**config.mk**
```make
export PLATFORM = ihp-sg13g2
export DESIGN_NAME = prog_loader
export DESIGN_NICKNAME = d
export VERILOG_FILES = /design/src/rtl/prog_loader.sv
export SDC_FILE = /design/constraint.sdc
export NUM_CORES = 1
export LEC_CHECK = 0
export BUFFER_PORTS_ARGS = -buffer_cell sg13g2_buf_1
export CAP_MARGIN = 15
export CORE_ASPECT_RATIO = 0.8
export CORE_MARGIN = 25
export CORE_UTILIZATION = 35
export DETAILED_ROUTE_END_ITERATION = 16
export HOLD_SLACK_MARGIN = 0.1
export PLACE_DENSITY_LB_ADDON = 0.08
export SLEW_MARGIN = 20
export SYNTH_ARGS = -nofsm -noshare
export SYNTH_HDL_FRONTEND = slang
export SYNTH_SLANG_ARGS = --single-unit
```
**constraint.sdc**
```tcl
create_clock -name clk -period 2.9 [get_ports clk]
set_input_delay 0.435 -clock clk [delete_from_list [all_inputs] [get_ports clk]]
set_output_delay 0.435 -clock clk [all_outputs]
set_load 0.05 [all_outputs]
```
**src/rtl/prog_loader.sv**
```systemverilog
`default_nettype none
// prog_loader: byte-stream boot loader that fills instruction memory and releases the CPU.
// Optional trailing XOR check byte when PROG_LOADER_CHKSUM_EN is defined.
module prog_loader #(
  parameter int unsigned       ADDR_W    = 32,
  parameter int unsigned       MAX_WORDS = 256,
  parameter logic [ADDR_W-1:0] BASE_ADDR = '0
) (
  input  logic              clk,
  input  logic              rst,
  input  logic              load_req,
  input  logic              rx_valid,
  input  logic [7:0]        rx_data,
  output logic              rx_ready,
  output logic              imem_we,
  output logic [ADDR_W-1:0] imem_addr,
  output logic [31:0]       imem_wdata,
  output logic              cpu_start,
  output logic              busy,
  output logic              done,
  output logic              err,
  output logic [15:0]       words_loaded
);

  typedef enum logic [2:0] {
    S_IDLE  = 3'd0,
    S_HDR   = 3'd1,
    S_DATA  = 3'd2,
    S_WRITE = 3'd3,
    S_DONE  = 3'd4,
    S_ERR   = 3'd5
`ifdef PROG_LOADER_CHKSUM_EN
    ,S_CHK  = 3'd6
`endif
  } state_t;

  state_t            state_q, state_d;
  logic [1:0]        bcnt_q, bcnt_d;
  logic [31:0]       sr_q, sr_d;
  logic [31:0]       n_q, n_d;
  logic [31:0]       idx_q, idx_d;
  logic [15:0]       wl_q, wl_d;
  logic [ADDR_W-1:0] addr_q, addr_d;
  logic [31:0]       wdata_q, wdata_d;
  logic              rx_ready_q, rx_ready_d;
  logic              we_q, we_d;
  logic              start_q, start_d;
  logic              busy_q, busy_d;
  logic              done_q, done_d;
  logic              err_q, err_d;
`ifdef PROG_LOADER_CHKSUM_EN
  logic [7:0]        chk_q, chk_d;
`endif

  logic        xfer;
  logic [31:0] shifted;
  logic        restart;

  // rx_ready is registered, so a transfer depends only on the previous cycle's state.
  assign xfer    = rx_valid & rx_ready_q;
  assign shifted = {rx_data, sr_q[31:8]};
  assign restart = load_req &&
                   ((state_q == S_IDLE) || (state_q == S_DONE) || (state_q == S_ERR));

  always_comb begin
    state_d = state_q;
    bcnt_d  = bcnt_q;
    sr_d    = sr_q;
    n_d     = n_q;
    idx_d   = idx_q;
    wl_d    = wl_q;
    addr_d  = addr_q;
    wdata_d = wdata_q;
`ifdef PROG_LOADER_CHKSUM_EN
    chk_d   = chk_q;
`endif

    case (state_q)
      S_IDLE: begin
        idx_d  = '0;
        wl_d   = '0;
        bcnt_d = '0;
`ifdef PROG_LOADER_CHKSUM_EN
        chk_d  = '0;
`endif
      end

      S_HDR: begin
        if (xfer) begin
          sr_d   = shifted;
          bcnt_d = bcnt_q + 2'd1;
          if (bcnt_q == 2'd3) begin
            n_d = shifted;
            if (shifted == 32'd0)
              state_d = S_DONE;
            else if (shifted > 32'(MAX_WORDS))
              state_d = S_ERR;
            else
              state_d = S_DATA;
          end
        end
      end

      S_DATA: begin
        if (xfer) begin
          sr_d   = shifted;
          bcnt_d = bcnt_q + 2'd1;
`ifdef PROG_LOADER_CHKSUM_EN
          chk_d  = chk_q ^ rx_data;
`endif
          if (bcnt_q == 2'd3) begin
            state_d = S_WRITE;
            wdata_d = shifted;
            // Byte address wraps at ADDR_W bits; BASE_ADDR is assumed word aligned.
            addr_d  = BASE_ADDR + ADDR_W'({idx_q, 2'b00});
          end
        end
      end

      S_WRITE: begin
        idx_d = idx_q + 32'd1;
        wl_d  = wl_q + 16'd1;
        if ((idx_q + 32'd1) == n_q) begin
`ifdef PROG_LOADER_CHKSUM_EN
          state_d = S_CHK;
`else
          state_d = S_DONE;
`endif
        end else begin
          state_d = S_DATA;
        end
      end

`ifdef PROG_LOADER_CHKSUM_EN
      S_CHK: begin
        if (xfer)
          state_d = (rx_data == chk_q) ? S_DONE : S_ERR;
      end
`endif

      S_DONE, S_ERR: ;

      default: state_d = S_IDLE;
    endcase

    // A new load always starts from a clean count, whatever state it came from.
    if (restart) begin
      state_d = S_HDR;
      idx_d   = '0;
      wl_d    = '0;
      bcnt_d  = '0;
`ifdef PROG_LOADER_CHKSUM_EN
      chk_d   = '0;
`endif
    end
  end

  // Output flags are precomputed from the next state so they are glitch-free registers.
  always_comb begin
    rx_ready_d = (state_d == S_HDR) || (state_d == S_DATA)
`ifdef PROG_LOADER_CHKSUM_EN
                 || (state_d == S_CHK)
`endif
                 ;
    busy_d     = (state_d == S_HDR) || (state_d == S_DATA) || (state_d == S_WRITE)
`ifdef PROG_LOADER_CHKSUM_EN
                 || (state_d == S_CHK)
`endif
                 ;
    we_d       = (state_d == S_WRITE);
    start_d    = (state_d == S_DONE);
    done_d     = (state_d == S_DONE);
    err_d      = (state_d == S_ERR);
  end

  always_ff @(posedge clk or negedge rst) begin
    if (!rst) begin
      state_q    <= S_IDLE;
      bcnt_q     <= '0;
      sr_q       <= '0;
      n_q        <= '0;
      idx_q      <= '0;
      wl_q       <= '0;
      addr_q     <= '0;
      wdata_q    <= '0;
      rx_ready_q <= 1'b0;
      we_q       <= 1'b0;
      start_q    <= 1'b0;
      busy_q     <= 1'b0;
      done_q     <= 1'b0;
      err_q      <= 1'b0;
`ifdef PROG_LOADER_CHKSUM_EN
      chk_q      <= '0;
`endif
    end else begin
      state_q    <= state_d;
      bcnt_q     <= bcnt_d;
      sr_q       <= sr_d;
      n_q        <= n_d;
      idx_q      <= idx_d;
      wl_q       <= wl_d;
      addr_q     <= addr_d;
      wdata_q    <= wdata_d;
      rx_ready_q <= rx_ready_d;
      we_q       <= we_d;
      start_q    <= start_d;
      busy_q     <= busy_d;
      done_q     <= done_d;
      err_q      <= err_d;
`ifdef PROG_LOADER_CHKSUM_EN
      chk_q      <= chk_d;
`endif
    end
  end

  assign rx_ready     = rx_ready_q;
  assign imem_we      = we_q;
  assign imem_addr    = addr_q;
  assign imem_wdata   = wdata_q;
  assign cpu_start    = start_q;
  assign busy         = busy_q;
  assign done         = done_q;
  assign err          = err_q;
  assign words_loaded = wl_q;

endmodule
`default_nettype wire

```
## Yosys cells after proc, flatten, opt, wreduce, memory -nomap -nowiden

Index checks and enable logic that the tools add are counted.

| word-level totals | value |
|---|---|
| flip-flop bits (word level) | 184 |
| input bits | 12 |
| word-level logic and storage cells | 62 |

| operators by class | value |
|---|---|
| mux-type cells | 16 |
| reductions and logical operators | 15 |
| equal/unequal tests | 13 |
| $add $sub $neg | 3 |
| bitwise gates (word level) | 1 |
| $lt $le $gt $ge | 1 |

Operators with widths:

| operator | number |
|---|---|
| case mux 32 bit (2 select lines) | 1 |
| adder 32 x 1 -> 32 bit, second input constant | 1 |
| equality test 32 bit | 1 |
| > comparator 32 x 9 -> 1 bit, second input constant | 1 |
| zero test 32 bit | 1 |
| 2-to-1 mux 32 bit | 1 |
| case mux 16 bit (2 select lines) | 1 |
| 2-to-1 mux 3 bit | 8 |
| adder 16 x 1 -> 16 bit, second input constant | 1 |
| 2-to-1 mux 16 bit | 1 |
| equality test 3 x 2 -> 1 bit, second input constant | 4 |
| equality test 3 bit, second input constant | 4 |
| case mux 3 bit (4 select lines) | 1 |
| equality test 3 x 1 -> 1 bit, second input constant | 2 |
| AND reduction 3 bit | 2 |
| nonzero test 3 bit | 2 |
| logical OR 1 bit | 4 |
| 2-to-1 mux 2 bit | 2 |
| case mux 2 bit (2 select lines) | 1 |
| AND reduction 2 bit | 2 |
| zero test 3 bit | 1 |
| != test 3 x 1 -> 1 bit, second input constant | 1 |
| OR reduction 3 bit | 1 |
| adder 2 x 1 -> 2 bit, second input constant | 1 |
| other kinds (4) | 4 |

## Longest topological paths before layout

Gate-level depths: netlist (run 1).

| depth | value |
|---|---|
| depth after elaboration | 10 |
| depth in mapped cells | 12 |
| depth with buffers taken out | 8 |

## Worst setup path after synthesis (run 1)

Ideal clock, no wire load.

| timing | value |
|---|---|
| kind | reg-to-reg |
| from | reg wl_q[1], in the netlist words_loaded[1] |
| to | reg wl_q[15], in the netlist words_loaded[15] |
| data required time | 2.778 ns |
| arrival time | 1.680 ns |
| cell stages (with the launch flop) | 12 |
| path slack | 1.098 ns |
| path buffers | 3 |
| cell sequence | dfrbpq_1 > buf_1 > nand4_1 > buf_2 > nor4_2 > and4_1 > buf_1 > nand3_1 > nor2_1 > a21oi_1 > o21ai_1 > o21ai_1 |

| on the way | value |
|---|---|
| cells in the longest elaborated chain, start to end | 3 |

Ends and longest elaborated chain:

| what | RTL line | text |
|---|---|---|
| start, declared | 42 | `logic [15:0] wl_q, wl_d;` |
| start signal, assigned | 201 | `wl_q <= wl_d;` |
| adder 16 x 1 -> 16 bit | 122 | `wl_d = wl_q + 16'd1;` |
| case mux 16 bit (2 select lines) | 78 | `case (state_q)` |
| 2-to-1 mux 16 bit | 147 | `if (restart) begin` |

No other way between the ends.
A chain may end at the register's enable or synchronous reset.

## Worst setup path after layout (run 1)

| timing | value |
|---|---|
| from | reg idx_q[10] |
| to | reg err_q, in the netlist err |

| on the way | value |
|---|---|
| cells in the longest elaborated chain, start to end | 6 |

Ends and longest elaborated chain:

| what | RTL line | text |
|---|---|---|
| start, declared | 41 | `logic [31:0] idx_q, idx_d;` |
| start signal, assigned | 200 | `idx_q <= idx_d;` |
| adder 32 x 1 -> 32 bit | 123 | `if ((idx_q + 32'd1) == n_q) begin` |
| equality test 32 bit | 123 |  |
| 2-to-1 mux 3 bit | 123 |  |
| case mux 3 bit (4 select lines) | 78 |  |
| 2-to-1 mux 3 bit | 147 |  |
| equality test 3 bit | 173 | `err_d = (state_d == S_ERR);` |
| named net err_d | 50 | `logic err_q, err_d;` |
| end signal, assigned | 209 | `err_q <= err_d;` |
| end, declared | 50 |  |

The timed path passes the listed nets, and every way through them passes these cells.

==> results.txt, run 1 <==
The DRC violations left is 0. Clock skew on the completed layout was measured at between 6 and 7 ps. Data arrives at the worst endpoint at 2550 ps. At the pin with the least slew margin, the transition time is slightly below 400 ps. In this run the mean area of a mapped cell was approximately 19 um^2. The count of buffers inserted at the top-level ports is 95.

Cells fill 40.55% of the core in the end. The worst max-slew margin expressed relative to the limit is a little over four fifths. The total routed wire length on the Metal2 layer is 18430 um. The floorplan step defined a die boundary enclosing between 70000 and 80000 um^2. The die outline height is 244.0 um. The number of max-slew violations in the final report is 0. The reported max-cap violation count is 0. The worst setup slack after placement is 676.3 ps. The cell seen most often among critical-path stages is sg13g2_nand4_1. The filler cells instantiated in the layout total around 2800. The combined buffer and inverter count along the critical path is 2. Setup repair after global routing left no endpoint under its margin. The largest family of logic cells by synthesized area is simple AND/OR/NAND/NOR gates. The worst path needs between 2000 and 2500 ps of the cycle, external delays included.

The clock net sink count came out at ~180. The largest fanout on the critical path came out at 7. Row generation in the floorplan step produced 50 rows. The flow inserted 0 tap cells. The capturing element type of the critical path is a flip-flop.

In this run the horizontal extent of the chip is a little under 300 um. Walking the worst path, the cells encountered are nand4_1, buf_1, nor4_2, buf_1, a21oi_1, nor4_1, nand4_1, nor4_2, nand4_1, a21oi_1. The quantity of gates resized following cts came out at 0. The effective utilization at floorplan is between 30% and 40%.

The count of final setup violators is 0. Derived from the worst setup path, the maximum achievable clock frequency is 434.6 MHz. The simple logic cell fraction of the synthesized area is around 16%.

The via count of the first global-routing pass came to a little over 7000. The number of detailed-routing iterations run before antenna repair is 4. The congestion estimate from routability-driven global placement came to around 0.48. The H-tree generated during clock tree synthesis spans 5 levels. The remaining antenna violation count after routing is 0.

The depth of the worst register-to-register path came out at 10. The fraction of layout instances using a drive strength above 1 is under 10%. The clock passes through at most 3 buffers. The per-cell via count in the routed design is 6.421.

The critical path depth came out at 10. Synthesis inferred around 180 register bits. The number of max-fanout violations in the final report came out at 1. The hold slack came out at ~290 ps. In the final layout, the multi-input gates occupy between 6000 and 7000 um^2. The total leakage power came out at 1801 nW.

The number of warnings printed during yosys synthesis came out at 1. At the later pin of the worst-skew pair, clock insertion delay measures between 300 and 400 ps. The first global-routing pass estimated roughly 53000 um of wire. The most used flip-flop cell after synthesis is sg13g2_dfrbpq_1. The estimated wirelength of the detail-placed design came out at 27140 um. The starting DRC count in detailed routing came out at 244.

Global routing used under 10% of the available tracks across all layers. The worst path uses between 70% and 80% of the clock period. The total negative setup slack is 0 ps. The compound-cell area share of the yosys netlist is under 10%. The gate count of the mapped netlist came out at between 800 and 900.

The mux share of post-synthesis cell area is a little over an eighth. The wire length per cell is approximately 34 um. The number of unique standard cell types used by synthesis is 32. The area inside the core boundary came out at 45720 um^2.

The run finished, with violations left. The critical path data required time is around 3200 ps. The path class of the tightest hold or removal check is reg2reg. The number of buffers inserted for hold repair after clock tree synthesis came out at 0. The clock root buffer is sg13g2_buf_8. The Metal4 routed wirelength is 365 um. The maximum number of pins on one net before global-route repair is 17.

The checks that failed: max-fanout violations. Summing the areas of all xor and xnor instances in the mapped netlist gives about 3.3% of the synthesized area. The ratio of total power to cell area is 429.1 nW/um^2. For this run, the post-layout net count is 1032. The post-synth design cell area came out at approximately 16000 um^2. In the layout the commonest cells are sg13g2_dfrbpq_1, sg13g2_buf_1, sg13g2_mux2_1, sg13g2_o21ai_1, sg13g2_nand2_1. For this run, the register share of the synthesized area comes to 52.38%. Leaving out fill and tap cells, the most frequent cell in the layout is sg13g2_dfrbpq_1. The clock buffer count from CTS is 49. TritonCTS built the clock tree. Post-CTS timing repair inserted 0 buffers for setup.

The number of endpoints with negative hold slack in the final report is 0. The setup slack of the critical path after layout came out at approximately 600 ps. The peak supply drop is ~3700 uV. The cell with the biggest individual delay on the critical path is sg13g2_nor4_2. The via count of the routed design is 6639. After detailed routing, no signal wire sits above Metal4. Total power for the finished layout comes to about 8 mW. For this run the aggregate overflow at the end of global routing stands at 0. The post-CTS clock slew at the launch and capture registers of the worst setup and hold paths came out at 30 ps. The synthesis-to-finish area growth came out at 12.62%. For this design the top-level I/O count stands at 98. The worst setup path is launched from a flip-flop. The number of antenna diodes in the final layout is 0. The critical path class is reg2reg. The area taken by flip-flops and latches is 8622 um^2. The count of cells along the worst hold path came out at 2.

The length of routed Metal3 wiring is between 15000 and 20000 um. The highest cell delay on the worst timing path came out at between 300 and 400 ps. The number of antenna violations at the first check in global routing is 0.

On the critical path the largest part of the delay comes from simple AND/OR/NAND/NOR gates. Wires add up to between 30000 and 40000 um.
area by class of cell:
| cell class | count | share of cell area [%] |
|---|---|---|
| Clock inverter | 16 | 0.4698 |
| Multi-Input combinational cell | 583 | 36.86 |
| Clock buffer | 49 | 8.113 |
| Sequential cell | 176 | 46.51 |
| Inverter | 27 | 0.7927 |
| Timing Repair Buffer | 181 | 7.183 |
| Tie cell | 2 | 0.07829 |
cell usage after synthesis (all sizes together), types with 7 or more instances:
master	count	area (um^2)
nor2b	9	81.65
nor3	22	199.6
dfrbpq	176	8622
a21oi	32	290.3
nand2b	11	99.79
inv	27	147.0
nor2	34	246.8
buf	95	852.8
o21ai	88	798.3
xor2	14	203.2
nand4	21	228.6
nand3	35	317.5
a21o	20	254.0
nor4	33	435.5
mux2	120	2177
and2	18	163.3
and3	7	88.91
and4	13	188.7
nand2	58	428.2
xnor2	23	333.8
report_power, final:
part / total (mW) / internal, mW / switching, mW
sequential: 4.30 / 3.92 / 0.383
clock: 2.48 / 1.65 / 0.827
combinational: 1.17 / 0.571 / 0.602
cell families after synthesis:
kind of cell / count (synthesis)
AOI/OAI and AO/OA: 145
xor gates and xnor gates: 37
buffers and inverters: 122
DFF: 176
muxes: 120
other: 1
and+or+nand+nor: 281
flip-flops by register name, indices dropped and copies added, names as in the netlist:
name,cells
bcnt_q,2
busy,1
done,1
err,1
idx_q,32
imem_addr,30
imem_wdata,32
imem_we,1
n_q,32
rx_ready,1
sr_q,24
state_q,3
words_loaded,16
worst paths after layout:
path | endpoint | startpoint | slack, ps
setup / recovery | err$_DFF_PN0_ | idx_q[10]$_DFFE_PN0P_ | 600
hold / removal | bcnt_q[1]$_DFFE_PN0P_ | bcnt_q[1]$_DFFE_PN0P_ | 290
setup reg to reg | err$_DFF_PN0_ | idx_q[10]$_DFFE_PN0P_ | 600
hold reg to reg | bcnt_q[1]$_DFFE_PN0P_ | bcnt_q[1]$_DFFE_PN0P_ | 290
max in group asynchronous | n_q[6]$_DFFE_PN0P_ | rst | 1750
min in group asynchronous | words_loaded[14]$_DFFE_PN0P_ | rst | 590
per-layer routing:
metal   up-vias  global-route usage, %
Metal5        -                      0
Metal4        0                      0
Metal3       64                  11.40
Metal2     3061                  15.43
Metal1     3514                      -
per-stage QoR:
stage	area [um^2]	cells
final	18540	1034
after detailed placement	16950	969
after global routing	18540	1034
after global placement	16950	969
after CTS	18540	1034
after floorplan	16470	883
worst min-delay path: stages, from the launching register on:
cell,delay [ps]
sg13g2_dfrbpq_1,170
sg13g2_a21oi_1,40
sg13g2_nor4_1,40
(Power assumes the default switching activity.)
==> inputs of run 2 (changes only) <==
==> constraint.sdc (replaced) <==
create_clock -name clk -period 1.85 [get_ports clk]
set_input_delay 0.2775 -clock clk [delete_from_list [all_inputs] [get_ports clk]]
set_output_delay 0.2775 -clock clk [all_outputs]
set_load 0.05 [all_outputs]
==> run 2 against run 1 <==
Sequential power grew 56%; highest routed layer is now Metal5; setup slack lost 610 ps; hold slack lost 140 ps; via count grew 6.0%; fmax grew 24%; the flow finishes with violations (max-fanout violations, negative setup slack).
==> results.txt, run 2 (same netlist as run 1, synthesis figures left out) <==
The net count reported at finish came to 1137 (+10%). The count of final setup violators is 2 (+2). The critical path is of the reg2reg type. The fill cell total of the finished layout came out at 2779 (-0.36%).

The clock buffer count from CTS came out at 49 (unchanged). The total I/O pin count is 98 (unchanged). The largest fanout on the critical path came to 5 (-2).

The die outline height came out at 244.0 um (unchanged). The number of max-slew violations in the final report came out at 0 (unchanged). The synthesis-to-finish area growth is 18.80%. The clock root buffer is sg13g2_buf_8. The insertion delay to the later sink of the worst-skew pair is 380 ps (about the same). The ratio of total power to cell area came out at 641.7 nW/um^2 (+50%). The area inside the core boundary came out at 45720 um^2 (unchanged).

The wire length per cell was 31.56 um (-7.9%). The reported max-cap violation count came to 0 (unchanged). The detailed-route wire length is 35950 um (+1.4%). The clock net sink count is 176 (unchanged). The number of antenna repair diodes came to 0 (unchanged). The worst max-slew margin expressed relative to the limit came out at 87.95% (+3.5 points). The library cells used most frequently in the layout, excluding fill and tap cells, are sg13g2_buf_1, sg13g2_dfrbpq_1, sg13g2_mux2_1, sg13g2_o21ai_1, sg13g2_nand2_1. The total leakage power is 1743 nW (-3.2%). The peak supply drop is 7320 uV (+96%).

The total negative setup slack came to -15.72 ps (-15.72 ps). The number of endpoints with negative hold slack in the final report is 0 (unchanged). The leading cell type in the layout, fill and taps excluded is sg13g2_buf_1. TritonCTS built the clock tree.

The total overflow reported by the global router came out at 0 (unchanged). The remaining antenna violation count after routing came out at 0 (unchanged). STA classifies the critical path endpoint as a flip-flop. The tap cell instance count is 0 (unchanged). The clock skew is 8.029 ps (+1.033 ps).

The time the worst path needs with I/O delays and setup came out at 1858 ps (-442.7 ps). Setup repair after global routing could not meet its margin everywhere. The run finished, with violations left. The wire length of the first global-routing pass came to 54470 um (+2.0%). The number of max-fanout violations in the final report came to 1 (unchanged). The post-CTS clock slew at the launch and capture registers of the worst setup and hold paths is 30 ps (about the same). The per-cell via count in the routed design came out at 6.179 (-3.8%).

The number of detailed-routing iterations run before antenna repair is 4 (unchanged). The routability congestion estimate from global placement came to 0.4859 (+0.27%). The checks that failed: max-fanout violations, negative setup slack.

The maximum number of pins on one net before global-route repair came out at 17 (unchanged). The category of the worst setup path launch point is a flip-flop. The fraction of the cycle the final worst path needs came out at 100.4% (+21 points). The via count of the routed design is 7038 (+6.0%). The via count of the first global-routing pass is 7506 (+4.9%). The DRC violations left is 0 (unchanged). The count of H-tree levels built during CTS came out at 5 (unchanged). The hold slack is 150.4 ps (-138.9 ps). The die extent in x is 292.5 um (unchanged). The transition time at the pin with the least slew margin is 302.2 ps (-88.65 ps). The area of the die came out at 71360 um^2 (unchanged).

The overall fraction of global-route tracks in use came to 6.742% (+0.14 points). The count of buffers inserted at the top-level ports came out at 95 (unchanged). The setup slack of the critical path after layout is -8.193 ps (-607.3 ps). The row count is 50 (unchanged). The starting DRC count in detailed routing is 319 (+31%). The estimated wirelength of the detail-placed design came out at 28140 um (+3.7%). The worst endpoint data arrival time came to 2120 ps (-430 ps). The type of the worst min-delay path is in2reg. The fraction of layout instances using a drive strength above 1 is 9.394% (+2.8 points). The effective utilization at floorplan came out at 36.00% (unchanged).

The buffer levels on the longest clock path is 3 (unchanged). The peak clock frequency supported by timing was 538.2 MHz (+24%). The critical path data required time is 2110 ps (-1040 ps). The number of antenna violations at the first check in global routing came out at 0 (unchanged).
==> run 2: changes by cell type in the layout (fill, tap and decap cells not counted), moves of 2 or more <==
| cell | previous run | this run |
|---|---|---|
| sg13g2_nor4_2 | 7 | 10 |
| sg13g2_a21oi_2 | 0 | 2 |
| sg13g2_buf_2 | 10 | 27 |
| sg13g2_buf_1 | 171 | 246 |
| sg13g2_a21oi_1 | 32 | 30 |
| sg13g2_buf_4 | 0 | 5 |
| sg13g2_buf_8 | 33 | 41 |
| sg13g2_nor4_1 | 26 | 23 |
==> run 2: worst paths after layout <==
| kind | start | to | slack (ps) | depth (start not counted) |
|---|---|---|---|---|
| max | idx_q[10]$_DFFE_PN0P_ | state_q[1]$_DFF_PN0_ | -8 | 9 |
| max reg2reg | idx_q[10]$_DFFE_PN0P_ | state_q[1]$_DFF_PN0_ | -8 | 9 |
| min | rx_data[6] | n_q[30]$_DFFE_PN0P_ | 150 | 2 |
| max in group asynchronous | rst | imem_wdata[6]$_DFFE_PN0P_ | 1170 | 4 |
| min in group asynchronous | rst | err$_DFF_PN0_ | 290 | 2 |
| min reg2reg | bcnt_q[1]$_DFFE_PN0P_ | bcnt_q[1]$_DFFE_PN0P_ | 290 | 2 |
==> run 2: area by class of cell <==
type,count,area [um^2],area share [%]
Clock inverter,16,87.09,0.4453
Clock buffer,49,1504,7.691
Sequential cell,176,8624,44.10
Tie cell,2,14.52,0.07422
Inverter,27,147.0,0.7515
Timing Repair Buffer,286,2292,11.72
Multi-Input combinational cell,583,6889,35.23
==> run 2: per-layer routing <==
layer | global-route usage [%] | routed length, um | vias up
Metal5 | 0 | 30 | -
Metal4 | 0 | 284 | 2
Metal3 | 11.51 | 16940 | 72
Metal2 | 15.90 | 18690 | 3232
Metal1 | - | - | 3732
==> run 2: critical path, cell delays in order, from the launching register on <==
cell and delay, ps:
sg13g2_dfrbpq_1 180, sg13g2_nand4_1 160, sg13g2_buf_8 120, sg13g2_or4_1 270
sg13g2_or4_1 260, sg13g2_mux2_2 190, sg13g2_nand3_1 100, sg13g2_nor4_2 200
sg13g2_nand4_1 160, sg13g2_and2_1 100
==> run 2: what timing repair did <==
| item | 4_1_cts | 5_1_grt |
|---|---|---|
| setup buffers | 15 | 6 |
| pin swaps | 12 | 10 |
| gates resized for setup | 2 | 9 |
| endpoints found under the hold margin | 0 | 0 |
| hold buffers | 0 | 0 |
| endpoints found under the setup margin | 6 | 10 |
==> run 2: per-stage QoR <==
step / area, um^2 / utilization (%) / power [mW] / setup WS (ps) / instances
3_5_place_dp: 17760 / 38.85 / 8.738 / -32.44 / 1055
2_1_floorplan: 16470 / - / 7.957 / 47.82 / 883
5_1_grt: 19560 / 42.77 / 13.11 / -149.1 / 1139
3_3_place_gp: 17760 / 38.85 / 8.751 / -42.97 / 1055
4_1_cts: 19470 / 42.58 / 12.63 / -3.697 / 1135
6_report: 19560 / 42.77 / 12.55 / -8.193 / 1139
==> run 2: power by group <==
group          switching (mW)  internal [mW]
logic                    1.02          0.975
registers               0.549           6.14
clock network            1.27           2.59
==> inputs of run 3 (changes only) <==
--- a/config.mk
+++ b/config.mk
@@ -9,10 +9,12 @@
 export CAP_MARGIN = 15
 export CORE_ASPECT_RATIO = 0.8
 export CORE_MARGIN = 25
-export CORE_UTILIZATION = 35
+export CORE_UTILIZATION = 50
 export DETAILED_ROUTE_END_ITERATION = 16
 export HOLD_SLACK_MARGIN = 0.1
 export PLACE_DENSITY_LB_ADDON = 0.08
+export RECOVER_POWER = 25
+export REMOVE_ABC_BUFFERS = 1
 export SLEW_MARGIN = 20
 export SYNTH_ARGS = -nofsm -noshare
 export SYNTH_HDL_FRONTEND = slang
==> run 3 against run 2 <==
The flow finishes with violations (max-fanout violations); via count is 1.2% higher; setup slack improved by 8.8 ps; cell count decreased by 2.3%; critical path type unchanged; critical endpoint unchanged; largest power group unchanged.
==> results.txt, run 3 (same netlist as run 1, synthesis figures left out) <==
The run finished, with violations left. The checks that failed: max-fanout violations. The per-cell via count in the routed design came out at 6.402 (+3.6%). The detailed-route wire length came out at 33170 um (-7.7%).

The post-place instance area was 17490 um^2 (-1.5%). The remaining antenna violation count after routing is 0 (unchanged). The die extent in x came out at 252.9 um (-14%). The worst max-slew margin expressed relative to the limit is 86.12% (-1.8 points). The total overflow reported by the global router came to 0 (unchanged).

The synthesis-to-finish area growth is 16.74%. The overall fraction of global-route tracks in use came to 8.127% (+1.4 points). The routability congestion estimate from global placement is 0.5121 (+5.4%). The number of max-fanout violations in the final report is 1 (unchanged). The count of H-tree levels built during CTS is 5 (unchanged). The count of final setup violators came to 0 (-2). The peak clock frequency supported by timing came to 540.7 MHz (+0.48%). The fraction of the cycle the final worst path needs is 99.97% (-0.48 points). The wire length of the first global-routing pass is 51620 um (-5.2%). The cell with the biggest individual delay on the critical path is sg13g2_or4_1.

The summed area of non-filler cells in the final layout came to 19220 um^2 (-1.7%). The DRC violations left is 0 (unchanged). In the layout the commonest cells are sg13g2_buf_1, sg13g2_dfrbpq_1, sg13g2_mux2_1, sg13g2_o21ai_1, sg13g2_nand2_1. The clock skew is 9.236 ps (+1.207 ps). The critical path class is reg2reg.

The count of buffers inserted at the top-level ports came out at 95 (unchanged). The fill cell total of the finished layout was 1652 (-41%). The transition time at the pin with the least slew margin is 348.0 ps (+45.88 ps).

The number of antenna repair diodes is 0 (unchanged). The library cell used most frequently in the layout, excluding fill and tap cells, is sg13g2_buf_1. The largest fanout on the critical path is 5 (unchanged). The highest cell delay on the worst timing path is 290 ps (+20 ps).

The buffer levels on the longest clock path is 3 (unchanged). The time the worst path needs with I/O delays and setup came out at 1849 ps (-8.839 ps). The clock net sink count is 176 (unchanged). The number of detailed-routing iterations run before antenna repair is 5 (+1).

The via count of the routed design is 7125 (+1.2%). The category of the worst setup path launch point is a flip-flop. The register-to-register setup slack is 0.6 ps (about the same).

The peak supply drop came to 7498 uV (+2.4%). Setup repair after global routing could not meet its margin everywhere. The length of routed Metal3 wiring is 15950 um (-5.8%).

The wire length per cell came out at 29.80 um (-5.6%). The Metal4 routed wirelength is 888 um (+210%). The total negative setup slack is 0 ps (+15.72 ps).

The area of the die is 53680 um^2 (-25%). The ratio of total power to cell area is 646.0 nW/um^2 (+0.67%). The tap cell instance count is 0 (unchanged). The estimated wirelength of the detail-placed design is 26180 um (-7.0%). The total I/O pin count is 98 (unchanged). STA classifies the critical path endpoint as a flip-flop. TritonCTS built the clock tree. The worst endpoint data arrival time is 2110 ps (about the same).

The total leakage power came to 922.7 nW (-47%). The combined area of the multi-input logic cells is 6860 um^2 (-0.42%). The total routed wire length on the Metal2 layer is 16310 um (-13%). The reported max-cap violation count is 0 (unchanged). The insertion delay to the later sink of the worst-skew pair is 380 ps (about the same). The effective utilization at floorplan came to 51.31% (+15 points). The number of max-slew violations in the final report is 0 (unchanged). CTS placed an instance of sg13g2_buf_8 at the clock tree root.

The row count is 42 (-16%). The area inside the core boundary is 32080 um^2 (-30%). The die outline height came out at 212.3 um (-13%).

The critical path data required time is 2110 ps (about the same). Walking the worst path, the cells encountered are nand4_1, buf_2, or4_1, or4_1, mux2_1, nand3_1, nor4_2, buf_2, nand4_1, and2_1. The net count reported at finish is 1111 (-2.3%). The maximum number of pins on one net before global-route repair is 17 (unchanged).

The via count of the first global-routing pass came out at 7284 (-3.0%). The tightest min-delay check is of the in2reg type. The area taken by flip-flops and latches is 8622 um^2 (about the same). The clock buffer count from CTS is 49 (unchanged). The post-CTS clock slew at the launch and capture registers of the worst setup and hold paths came out at 30 ps (about the same). The fraction of layout instances using a drive strength above 1 came to 7.637% (-1.8 points). The number of endpoints with negative hold slack in the final report is 0 (unchanged). The number of antenna violations at the first check in global routing came out at 0 (unchanged). The starting DRC count in detailed routing came out at 360 (+13%). The highest metal layer carrying signal wires in the routed design is Metal5.
[run 3: power by group]
group          switching (mW)  total (mW)  internal, mW
Combinational           0.957        1.90         0.943
Clock                    1.22        3.81          2.59
Sequential              0.563        6.70          6.14
[run 3: path summary, 6_finish.rpt]
check | end | cells after the start | startpoint
setup / recovery | state_q[1]$_DFF_PN0_ | 10 | idx_q[7]$_DFFE_PN0P_
hold / removal | sr_q[31]$_DFFE_PN0P_ | 2 | rx_data[7]
setup reg to reg | state_q[1]$_DFF_PN0_ | 10 | idx_q[7]$_DFFE_PN0P_
hold reg to reg | bcnt_q[1]$_DFFE_PN0P_ | 2 | bcnt_q[1]$_DFFE_PN0P_
max in group asynchronous | words_loaded[15]$_DFFE_PN0P_ | 3 | rst
min in group asynchronous | words_loaded[7]$_DFFE_PN0P_ | 2 | rst
[run 3: repair_timing]
| action | in CTS | in global routing |
|---|---|---|
| hold buffers | 0 | 0 |
| pin swaps | 2 | 16 |
| setup buffers | 5 | 8 |
| gates resized for setup | 1 | 8 |
| endpoints found under the setup margin | 6 | 6 |
[run 3: worst max-delay path: cells and delay by family (launching register included)]
kind | cells | cell delay, ps
buffers and inverters | 2 | 270
DFF | 1 | 180
muxes | 1 | 170
and+or+nand+nor | 7 | 1130
[run 3: layout make-up]
| class | instances | area share, % |
|---|---|---|
| sequential | 176 | 44.86 |
| multi-input combinational | 583 | 35.70 |
| timing repair buffer | 260 | 10.32 |
| clock buffer | 49 | 7.827 |
| inverter | 27 | 0.7647 |
| clock inverter | 16 | 0.4532 |
| tie | 2 | 0.07553 |
[run 3: routing by layer]
layer	vias to the layer above	GRT usage [%]
Metal4	2	0.1367
Metal3	191	14.05
Metal2	3251	18.82
Metal1	3681	-
Metal5	-	0
[run 3: through the flow]
stage | utilization, % | instances | power (mW) | hold slack (ps) | setup slack, ps
after floorplan | - | 788 | 7.923 | 266.8 | -3328
after global placement | 54.52 | 1035 | 8.572 | 279.6 | -30.97
after detailed placement | 54.52 | 1035 | 8.648 | 281.9 | -72.74
after CTS | 59.61 | 1105 | 12.47 | 134.4 | 9.657
after global routing | 59.90 | 1113 | 12.91 | 142.6 | -140.3
final | 59.90 | 1113 | 12.41 | 160.0 | 0.6464
